[config.mk]
export PLATFORM = ihp-sg13g2
export DESIGN_NAME = des_input_loader
export DESIGN_NICKNAME = d
export VERILOG_FILES = /design/src/rtl/des_input_loader.sv
export SDC_FILE = /design/constraint.sdc
export NUM_CORES = 1
export LEC_CHECK = 0
export ABC_AREA = 1
export CAP_MARGIN = 10
export CORE_ASPECT_RATIO = 0.7
export CORE_MARGIN = 35
export CORE_UTILIZATION = 45
export DETAILED_ROUTE_END_ITERATION = 7
export DONT_BUFFER_PORTS = 1
export PLACE_DENSITY = 0.73
export SKIP_CTS_REPAIR_TIMING = 1
export SLEW_MARGIN = 20
export SYNTH_ARGS = -nofsm -noshare
export SYNTH_HDL_FRONTEND = slang
export SYNTH_SLANG_ARGS = --single-unit
[constraint.sdc]
create_clock -name clk -period 1.1 [get_ports clk]
set_clock_uncertainty 0.1 [all_clocks]
set_input_delay 0 -clock clk [delete_from_list [all_inputs] [get_ports clk]]
set_output_delay 0 -clock clk [all_outputs]
set_load 0.01 [all_outputs]
[src/rtl/des_input_loader.sv]
// Byte-serial DES block loader: assembles 64 bits, applies the initial permutation,
// and hands L0/R0 plus the mode bit to the round engine. Double-buffered.
module des_input_loader #(
    parameter bit LSB_FIRST = 1'b0
) (
    input  logic        clk,
    input  logic        reset_n,
    input  logic [7:0]  byte_in,
    input  logic        byte_valid,
    output logic        byte_ready,
    input  logic        mode_in,
    output logic [31:0] L0,
    output logic [31:0] R0,
    output logic        blk_mode,
    output logic        blk_valid,
    input  logic        blk_ready
);

    logic [2:0]  cnt_q, cnt_d;
    logic [63:0] buf_q, buf_d;
    logic        mode_q, mode_d;
    logic        vld_q, vld_d;
    logic [31:0] l0_q, l0_d;
    logic [31:0] r0_q, r0_d;
    logic        bmode_q, bmode_d;

    logic        xfer;
    logic [2:0]  grp;
    logic [63:0] asm_v;
    logic [63:0] ip_out;

    // Only the completing byte can stall: bytes 0-6 of the next block always land
    assign byte_ready = !(cnt_q == 3'd7 && vld_q && !blk_ready);
    assign xfer       = byte_valid && byte_ready;

    // Collect vector bit 63 is DES bit 1; grp selects which byte lane this transfer fills
    assign grp = LSB_FIRST ? cnt_q : 3'd7 - cnt_q;

    always_comb begin
        asm_v = buf_q;
        asm_v[{grp, 3'b000} +: 8] = byte_in;
    end

    // IP wiring: rows 1-4 start at 58,60,62,64 and rows 5-8 at 57,59,61,63, stepping down by 8
    for (genvar i = 0; i < 64; i++) begin : g_ip
        localparam int P = (i < 32) ? 58 + 2 * (i / 8) - 8 * (i % 8)
                                    : 57 + 2 * (i / 8 - 4) - 8 * (i % 8);
        assign ip_out[63 - i] = asm_v[64 - P];
    end

    always_comb begin
        cnt_d   = cnt_q;
        buf_d   = buf_q;
        mode_d  = mode_q;
        vld_d   = vld_q;
        l0_d    = l0_q;
        r0_d    = r0_q;
        bmode_d = bmode_q;

        if (xfer) begin
            buf_d = asm_v;
            cnt_d = 3'(cnt_q + 3'd1);
            if (cnt_q == 3'd0) mode_d = mode_in;
        end

        if (vld_q && blk_ready) vld_d = 1'b0;

        // A completion on the same edge as an accept overrides the clear above
        if (xfer && cnt_q == 3'd7) begin
            vld_d   = 1'b1;
            l0_d    = ip_out[63:32];
            r0_d    = ip_out[31:0];
            bmode_d = mode_q;
        end
    end

    always_ff @(posedge clk) begin
        if (!reset_n) begin
            cnt_q   <= 3'd0;
            buf_q   <= 64'd0;
            mode_q  <= 1'b0;
            vld_q   <= 1'b0;
            l0_q    <= 32'd0;
            r0_q    <= 32'd0;
            bmode_q <= 1'b0;
        end else begin
            cnt_q   <= cnt_d;
            buf_q   <= buf_d;
            mode_q  <= mode_d;
            vld_q   <= vld_d;
            l0_q    <= l0_d;
            r0_q    <= r0_d;
            bmode_q <= bmode_d;
        end
    end

    assign L0        = l0_q;
    assign R0        = r0_q;
    assign blk_mode  = bmode_q;
    assign blk_valid = vld_q;

endmodule

==> impl_metrics.env, run 1 <==
export IMPL_dp_slack_ps=-253.5
export IMPL_setup_slack_ps=-119.4
export IMPL_gp_congestion=0.5198
export IMPL_clk_pin_slew_ps=30
export IMPL_endpoint_kind="flop"
export IMPL_worstReg2RegEnd="buf_q[38]$_SDFFE_PN0P_"
export IMPL_maxCapViolCount=0
export IMPL_cts_made_buffers=49
export IMPL_powerDensity_nw_per_um2=780.7
export IMPL_worstHoldPathCells=2
export IMPL_placed_cell_area_um2=14360
export IMPL_drv_fanout=1
export IMPL_worst_path_max_delay_cell="dfrbpq_2"
export IMPL_initial_core_util_pct=46.38
export IMPL_worstPathArrival_ps=1360
export IMPL_viasPerCell=5.095
export IMPL_slowest_delay_ps=190
export IMPL_cellLeakagePower_nw=851.8
export IMPL_synthCells=956
export IMPL_fill_cells=1469
export IMPL_core_um2=28670
export IMPL_p_int_mw=11.14
export IMPL_reg2reg_depth=10
export IMPL_overflow=0
export IMPL_switching_share_pct=17.31
export IMPL_htreeDepth=5
export IMPL_cp_required_ps=1240
export IMPL_clock_latency_ps=380
export IMPL_ant_nets=0
export IMPL_min_path_type="in2reg"
export IMPL_maxSlewViolCount=0
export IMPL_mostFrequentLayoutCells="279 x nand2_1, 172 x nor2_1, 126 x tiehi, 123 x dfrbpq_1, 74 x nand2_2"
export IMPL_ir_worst_vdd_mv=7.657
export IMPL_drcViolationCount=0
export IMPL_fin_area_um2=17250
export IMPL_synth_distinct_cells=20
export IMPL_dp_hpwl_um=19670
export IMPL_drive_above_1_share_pct=23.11
export IMPL_cp_cell_sequence="nand3_1 > nor2_2 > nor2_2 > buf_4 > buf_8 > buf_16 > buf_16 > nand2_2 > nand2_1 > nor2_1"
export IMPL_pwr_share_clk_pct=45.0
export IMPL_fin_cells=1216
export IMPL_worst_setup_path_type="reg2reg"
export IMPL_syn_avg_cell_area_um2=13.91
export IMPL_final_setup_viol_count=117
export IMPL_clock_root_buffer="buf_8"
export IMPL_num_vias=6196
export IMPL_p_comb_share_pct=7.2
export IMPL_rsz0062_at_grt="true"
export IMPL_nWellTaps=0
export IMPL_r2r_slack_ps=-120
export IMPL_power_switching_mw=2.332
export IMPL_status="finished, violations left"
export IMPL_r2r_start="cnt_q[1]$_SDFFE_PN0P_"
export IMPL_placed_cells=1128
export IMPL_grt_pass1_wl_um=40270
export IMPL_io_pins=80
export IMPL_maxSlewHeadroom_pct=89.87
export IMPL_antenna_cells=0
export IMPL_clockBufferDepth=3
export IMPL_fmax_ghz=0.8201
export IMPL_min_to="L0[14]$_SDFFE_PN0P_"
export IMPL_dieWidth_um=275.5
export IMPL_yosys_warnings=1
export IMPL_cpLargestDelayFamily="simple AND/OR/NAND/NOR gates"
export IMPL_post_drt_wl_per_cell_um=22.70
export IMPL_antenna_found_initial=0
export IMPL_ff_latch_area_um2=6178
export IMPL_failed_checks="hold timing, fanout limit, setup timing"
export IMPL_crit_fanout=6
export IMPL_fin_crit_ps=1219
export IMPL_hold_violations=125
export IMPL_tns_ps=-5508
export IMPL_ys_flop_type="dfrbpq_1"
export IMPL_hold_ws_ps=-362.6
export IMPL_grt_pass1_vias=6129
export IMPL_ys_seq_area_share_pct=46.42
export IMPL_grt_max_degree=110
export IMPL_worstSetupStartpointType="flop"
export IMPL_layout_commonest_cell="nand2_1"
export IMPL_grt_total_usage_pct=5.893
export IMPL_power_mw=13.47
export IMPL_tightest_slew_ps=253.9
export IMPL_syn_cell_area_um2=13300
export IMPL_wl_um=27600
export IMPL_drtPass1Iterations=4
export IMPL_placement_io_buffers=0
export IMPL_ys_seq_elements=126
export IMPL_path_buf_inv=4
export IMPL_cts_tree="built"
export IMPL_multi_input_area_um2=5884
export IMPL_power_frac_seq_pct=47.8
export IMPL_nets=1228
export IMPL_post_route_util_pct=60.19
export IMPL_min_period_over_period_pct=110.9
export IMPL_rows=37
export IMPL_numClockSinks=126
export IMPL_drt_iter0_drc=297
export IMPL_die_height_um=213.8
export IMPL_syn_to_final_growth_pct=29.76
export IMPL_min_delay_start="reset_n"
export IMPL_die_area_um2=58900
sequential cells by signal, indices dropped and copies added (netlist names):
name       flops
R0            32
buf_q         56
L0            32
blk_mode       1
blk_valid      1
cnt_q          3
mode_q         1
logic make-up (layout without fill, tap and decap cells):
family,after synthesis,count (layout),synth area share [%]
other,1,126,0.05459
DFF,126,126,46.42
buffers and inverters,127,262,10.97
and+or+nand+nor,681,681,41.12
AOI/OAI and AO/OA,21,21,1.433
worst max path at each step:
stage	slack, ps	endpoint	from	cells after the start
final	-120	buf_q[38]$_SDFFE_PN0P_	cnt_q[1]$_SDFFE_PN0P_	10
after global routing	-180	buf_q[38]$_SDFFE_PN0P_	cnt_q[0]$_SDFFE_PN0P_	10
after CTS	-250	buf_q[23]$_SDFFE_PN0P_	blk_valid$_SDFFE_PN0P_	9
after detailed placement	-250	buf_q[23]$_SDFFE_PN0P_	blk_valid$_SDFFE_PN0P_	9
after global placement	-100	R0[29]$_SDFFE_PN0P_	cnt_q[0]$_SDFFE_PN0P_	9
after floorplan	-2	L0[10]$_SDFFE_PN0P_	cnt_q[0]$_SDFFE_PN0P_	8
power groups by stage:
stage | sequential (mW) | clock [mW] | combinational (mW)
CTS | 6.43 | 6.12 | 0.757
floorplan | 6.46 | 0 | 0.661
detailed placement | 6.48 | 0 | 0.752
finish | 6.43 | 6.07 | 0.969
global route | 6.44 | 6.35 | 1.07
global placement | 6.47 | 0 | 0.734
synthesized netlist by cell type, types with 6 or more instances:
cell type  instances  share of area (%)
buf_1              7               0.38
buf_16             6                2.0
buf_2             18                1.2
buf_4             17                1.9
buf_8             16                2.8
dfrbpq_1         126                 46
inv_1             60                2.5
nand2_1          315                 17
nand2_2           38                3.1
nand2b_1          16                1.1
nand3_1           62                4.2
nor2_1           196                 11
nor2_2            20                1.6
nor2b_1           18                1.2
nor3_2            15                1.8
o21ai_1           16                1.1
per-layer routing:
metal   vias to the layer above  part of all wire, %  global-route usage (%)  wire, µm
Metal3                      109                   45                   10.14     12310
Metal5                        -                    0                       0         0
Metal2                     2683                   52                   13.79     14410
Metal4                        0                  3.2                       0       880
Metal1                     3404                    -                       -         -
layout make-up:
type / instances / area share [%]
sequential: 126 / 35.81
multi-input combinational: 702 / 34.10
timing repair buffer: 147 / 13.91
clock buffer: 50 / 8.760
tie: 126 / 5.300
inverter: 63 / 2.051
clock inverter: 2 / 0.06310
Power figures use the tool's default switching activity.
==> inputs of run 2 (changes only) <==
Settings changed: BUFFER_PORTS_ARGS from default to -buffer_cell sg13g2_buf_2, CELL_PAD_IN_SITES_DETAIL_PLACEMENT from default to 0, CELL_PAD_IN_SITES_GLOBAL_PLACEMENT from default to 1, CORE_UTILIZATION 45 to 42, DONT_BUFFER_PORTS 1 to default, PLACE_DENSITY 0.73 to 0.88.
==> impl_metrics.env, run 2 (synthesis gave the netlist of run 1 again) <==
export IMPL_status="finished, violations left"
export IMPL_failed_checks="fanout limit, setup timing"
export IMPL_maxSlewHeadroom_pct=89.18
export IMPL_powerDensity_nw_per_um2=719.8
export IMPL_cts_tree="built"
export IMPL_grt_pass1_wl_um=43290
export IMPL_worst_setup_path_type="reg2reg"
export IMPL_grt_total_usage_pct=5.977
export IMPL_drt_iter0_drc=195
export IMPL_placement_io_buffers=79
export IMPL_io_pins=80
export IMPL_fmax_ghz=0.8357
export IMPL_drv_fanout=1
export IMPL_switching_share_pct=18.05
export IMPL_die_height_um=218.9
export IMPL_drive_above_1_share_pct=36.47
export IMPL_cp_required_ps=1240
export IMPL_slowest_delay_ps=210
export IMPL_clock_root_buffer="buf_8"
export IMPL_core_um2=30470
export IMPL_tightest_slew_ps=271.4
export IMPL_clockBufferDepth=3
export IMPL_worst_path_max_delay_cell="dfrbpq_2"
export IMPL_rsz0062_at_grt="true"
export IMPL_worstSetupStartpointType="flop"
export IMPL_post_route_util_pct=62.38
export IMPL_clk_pin_slew_ps=20
export IMPL_endpoint_kind="flop"
export IMPL_fill_cells=1576
export IMPL_fin_crit_ps=1197
export IMPL_viasPerCell=4.982
export IMPL_hold_ws_ps=31.62
export IMPL_drcViolationCount=0
export IMPL_htreeDepth=5
export IMPL_layout_commonest_cell="nand2_1"
export IMPL_mostFrequentLayoutCells="203 x nand2_1, 150 x nand2_2, 138 x nor2_1, 126 x tiehi, 123 x dfrbpq_1"
export IMPL_min_path_type="in2reg"
export IMPL_p_int_mw=11.21
export IMPL_clock_latency_ps=370
export IMPL_rows=38
export IMPL_crit_top_cell="buf_16"
export IMPL_antenna_found_initial=0
export IMPL_largest_reg_flops=56
export IMPL_hold_violations=0
export IMPL_cellLeakagePower_nw=879.5
export IMPL_pwr_share_clk_pct=44.5
export IMPL_worstPathArrival_ps=1330
export IMPL_wl_um=29760
export IMPL_post_drt_wl_per_cell_um=22.61
export IMPL_maxSlewViolCount=0
export IMPL_p_comb_share_pct=8.4
export IMPL_num_vias=6556
export IMPL_cp_cell_sequence="nand3_1 > nor3_2 > buf_8 > buf_16 > buf_16 > nand2_2 > a21oi_2"
export IMPL_dp_hpwl_um=21550
export IMPL_power_switching_mw=2.469
export IMPL_path_buf_inv=3
export IMPL_syn_to_final_growth_pct=42.97
export IMPL_gp_congestion=0.5229
export IMPL_nWellTaps=0
export IMPL_cpLargestDelayFamily="simple AND/OR/NAND/NOR gates"
export IMPL_die_area_um2=61860
export IMPL_drtPass1Iterations=4
export IMPL_cts_made_buffers=49
export IMPL_grt_pass1_vias=6682
export IMPL_dieWidth_um=282.7
export IMPL_min_period_over_period_pct=108.8
export IMPL_antenna_cells=0
export IMPL_ir_worst_vdd_mv=15.68
export IMPL_setup_slack_ps=-96.65
export IMPL_numClockSinks=126
export IMPL_grt_max_degree=17
export IMPL_power_frac_seq_pct=47.0
export IMPL_nets=1328
export IMPL_overflow=0
export IMPL_ant_nets=0
export IMPL_initial_core_util_pct=43.63
export IMPL_final_setup_viol_count=122
export IMPL_maxCapViolCount=0
export IMPL_largest_register="buf_q"
export IMPL_crit_fanout=6
[run 2: changes by cell type in the layout (fill, tap and decap cells not counted), moves of 8 or more]
cell,delta
buf_2,+78
nand2_1,-76
nand2_2,+76
nor2_1,-34
nor2_2,+34
buf_1,+10
buf_16,+10
buf_8,+9
buf_4,-8
[run 2: through the flow]
step	worst slack, ps	instances	TNS [ps]	total power, mW	area, µm²
after global routing	-171.9	1316	-13170	14.11	19010
after CTS	-179.8	1284	-5552	13.45	16890
after detailed placement	-178.7	1232	-5119	7.345	15370
after global placement	-70.09	1230	-1657	7.324	15360
after floorplan	-2.204	1081	-25.95	7.126	14230
final	-96.65	1316	-5830	13.68	19010
[run 2: final timing paths]
kind	from	endpoint	slack, ps	depth (start not counted)
setup / recovery	cnt_q[0]$_SDFFE_PN0P_	R0[28]$_SDFFE_PN0P_	-100	7
hold / removal	blk_ready	R0[31]$_SDFFE_PN0P_	30	6
setup reg to reg	cnt_q[0]$_SDFFE_PN0P_	R0[28]$_SDFFE_PN0P_	-100	7
hold reg to reg	R0[29]$_SDFFE_PN0P_	R0[29]$_SDFFE_PN0P_	200	2
[run 2: routing by layer]
metal,GRT usage (%),vias up,wire length (µm)
Metal1,-,3590,-
Metal2,13.82,2874,15860
Metal3,10.39,90,13040
Metal4,0,2,858
Metal5,0,-,8
[run 2: power groups by stage]
stage	logic, mW	clock network [mW]	registers (mW)
3_5_place_dp	0.868	0	6.48
6_report	1.15	6.10	6.44
2_1_floorplan	0.661	0	6.46
5_1_grt	1.27	6.39	6.44
4_1_cts	0.875	6.14	6.43
3_3_place_gp	0.849	0	6.47
[run 2: tightest hold or removal path, cell delays in order]
cell	delay, ps
buf_2	60
nor2b_2	100
nor3_2	90
buf_8	100
nor2_1	60
nor2_1	40
[run 2: area by class of cell]
class / instances / area, µm² / area share, %
repair buffers: 247 / 3747 / 19.71
inverters: 63 / 359.3 / 1.890
flip-flops and latches: 126 / 6178 / 32.50
clock buffers: 50 / 1511 / 7.951
multi-input cells: 702 / 6289 / 33.08
tie cells: 126 / 914.5 / 4.811
clock inverters: 2 / 10.89 / 0.05727
==> inputs of run 3 (changes only) <==
Settings changed: CORE_UTILIZATION 42 to 30, CTS_BUF_LIST from default to sg13g2_buf_8, PLACE_DENSITY 0.88 to 0.68, SLEW_MARGIN 20 to default.
==> impl_metrics.env, run 3 (synthesis gave the netlist of run 1 again) <==
export IMPL_status="finished, violations left"
export IMPL_failed_checks="fanout limit, setup timing"
export IMPL_cts_tree="built"
export IMPL_fin_cells=1316
export IMPL_crit_cells=10
export IMPL_r2r_start="cnt_q[1]$_SDFFE_PN0P_"
export IMPL_drv_fanout=1
export IMPL_antenna_cells=0
export IMPL_drive_above_1_share_pct=37.31
export IMPL_post_drt_wl_per_cell_um=22.30
export IMPL_crit_fanout=8
export IMPL_grt_max_degree=17
export IMPL_placed_cells=1232
export IMPL_worst_path_max_delay_cell="dfrbpq_1"
export IMPL_initial_core_util_pct=31.08
export IMPL_layout_commonest_cell="nand2_1"
export IMPL_grt_pass1_wl_um=44210
export IMPL_wl_um=29350
export IMPL_cp_required_ps=1190
export IMPL_rows=45
export IMPL_fin_crit_ps=1169
export IMPL_min_path_type="in2reg"
export IMPL_r2r_slack_ps=-70
export IMPL_final_setup_viol_count=109
export IMPL_maxCapViolCount=0
export IMPL_viasPerCell=4.843
export IMPL_maxSlewViolCount=0
export IMPL_endpoint_kind="flop"
export IMPL_cp_cell_sequence="nand3_1 > buf_1 > nor3_2 > buf_8 > buf_16 > buf_16 > buf_16 > nand2_2 > nand2_2 > nor2_2"
export IMPL_powerDensity_nw_per_um2=670.6
export IMPL_dp_hpwl_um=22530
export IMPL_rsz0062_at_grt="true"
export IMPL_setup_slack_ps=-68.74
export IMPL_clockBufferDepth=3
export IMPL_placed_cell_area_um2=15410
export IMPL_htreeDepth=5
export IMPL_setup_worst_path_end="L0[14]$_SDFFE_PN0P_"
export IMPL_die_height_um=246.1
export IMPL_power_mw=12.40
export IMPL_num_vias=6374
export IMPL_overflow=0
export IMPL_ir_worst_vdd_mv=17.07
export IMPL_reg2reg_depth=10
export IMPL_worst_setup_path_type="reg2reg"
export IMPL_largest_reg_flops=56
export IMPL_fmax_ghz=0.8556
export IMPL_nWellTaps=0
export IMPL_mostFrequentLayoutCells="190 x nand2_1, 163 x nand2_2, 144 x nor2_1, 126 x tiehi, 124 x dfrbpq_1"
export IMPL_worstSetupStartpointType="flop"
export IMPL_drt_iter0_drc=218
export IMPL_crit_top_cell="buf_16"
export IMPL_ant_nets=0
export IMPL_grt_pass1_vias=6693
export IMPL_dieWidth_um=321.6
export IMPL_nets=1328
export IMPL_numClockSinks=126
export IMPL_dp_slack_ps=-115.9
export IMPL_maxSlewHeadroom_pct=90.10
export IMPL_grt_total_usage_pct=4.810
export IMPL_placement_io_buffers=79
export IMPL_cts_made_buffers=49
export IMPL_clk_pin_slew_ps=20
export IMPL_fin_area_um2=18490
export IMPL_drtPass1Iterations=4
export IMPL_path_buf_inv=5
export IMPL_tightest_slew_ps=248.3
export IMPL_min_period_over_period_pct=106.2
export IMPL_antenna_found_initial=0
export IMPL_startpoint="cnt_q[1]$_SDFFE_PN0P_"
export IMPL_io_pins=80
export IMPL_syn_to_final_growth_pct=39.10
export IMPL_drcViolationCount=0
export IMPL_cpLargestDelayFamily="buffers and inverters"
export IMPL_slowest_delay_ps=200
export IMPL_largest_register="buf_q"
export IMPL_gp_congestion=0.4957
export IMPL_core_um2=42780
export IMPL_worstReg2RegEnd="L0[14]$_SDFFE_PN0P_"
export IMPL_clock_root_buffer="buf_8"
export IMPL_hold_violations=0
export IMPL_die_area_um2=79160
export IMPL_cellLeakagePower_nw=1640
export IMPL_worstPathArrival_ps=1260
export IMPL_clock_latency_ps=310
## run 3: changes by cell type in the layout (fill, tap and decap cells not counted), sizes merged
cell | previous run | this run
inv | 65 | 66
dlygate4sd3 | 12 | 11
## run 3: metal layers
metal	vias to the layer above	wire length [µm]	GRT usage (%)
Metal2	2704	15220	10.46
Metal1	3607	-	-
Metal3	59	13740	8.863
Metal5	-	10	0
Metal4	4	377	0.03697
## run 3: final cells by class
type                       count  area [µm²]
timing repair buffer         247        3571
inverter                      63       352.0
multi-input combinational    702        6309
clock buffer                  49        1156
tie                          126       914.5
fill                        2695       24290
clock inverter                 3       16.33
sequential                   126        6176
## run 3: where the power goes
group / internal, mW / total (mW) / switching [mW]
sequential: 6.39 / 6.43 / 0.0477
clock: 3.26 / 4.84 / 1.58
combinational: 0.505 / 1.13 / 0.628
## run 3: worst min-delay path by stage
stage          startpoint                   to  slack (ps)  cells after the start
2_1_floorplan   blk_ready           byte_ready           6                      2
3_3_place_gp      mode_in  mode_q$_SDFFE_PN0P_         120                      3
3_5_place_dp      mode_in  mode_q$_SDFFE_PN0P_         140                      3
4_1_cts        byte_in[1]   R0[7]$_SDFFE_PN0P_        -190                      3
5_1_grt        byte_in[4]  L0[23]$_SDFFE_PN0P_          20                      4
6_report       byte_in[4]  L0[23]$_SDFFE_PN0P_          20                      4
## run 3: metrics by stage
| stage | TNS, ps | hold WS [ps] | utilization [%] |
|---|---|---|---|
| final | -2575 | 23.17 | 43.23 |
| after global routing | -12430 | 17.03 | 43.23 |
| after CTS | -7113 | -193.1 | 38.76 |
| after detailed placement | -6098 | 140.5 | 36.02 |
| after global placement | -4439 | 121.3 | 36.02 |
| after floorplan | -25.95 | 6.152 | - |
## run 3: worst min-delay path: cells and delay by family
family / cells / cell delay (ps)
and+or+nand+nor: 1 / 40
buffers and inverters: 2 / 160
AOI/OAI and AO/OA: 1 / 180
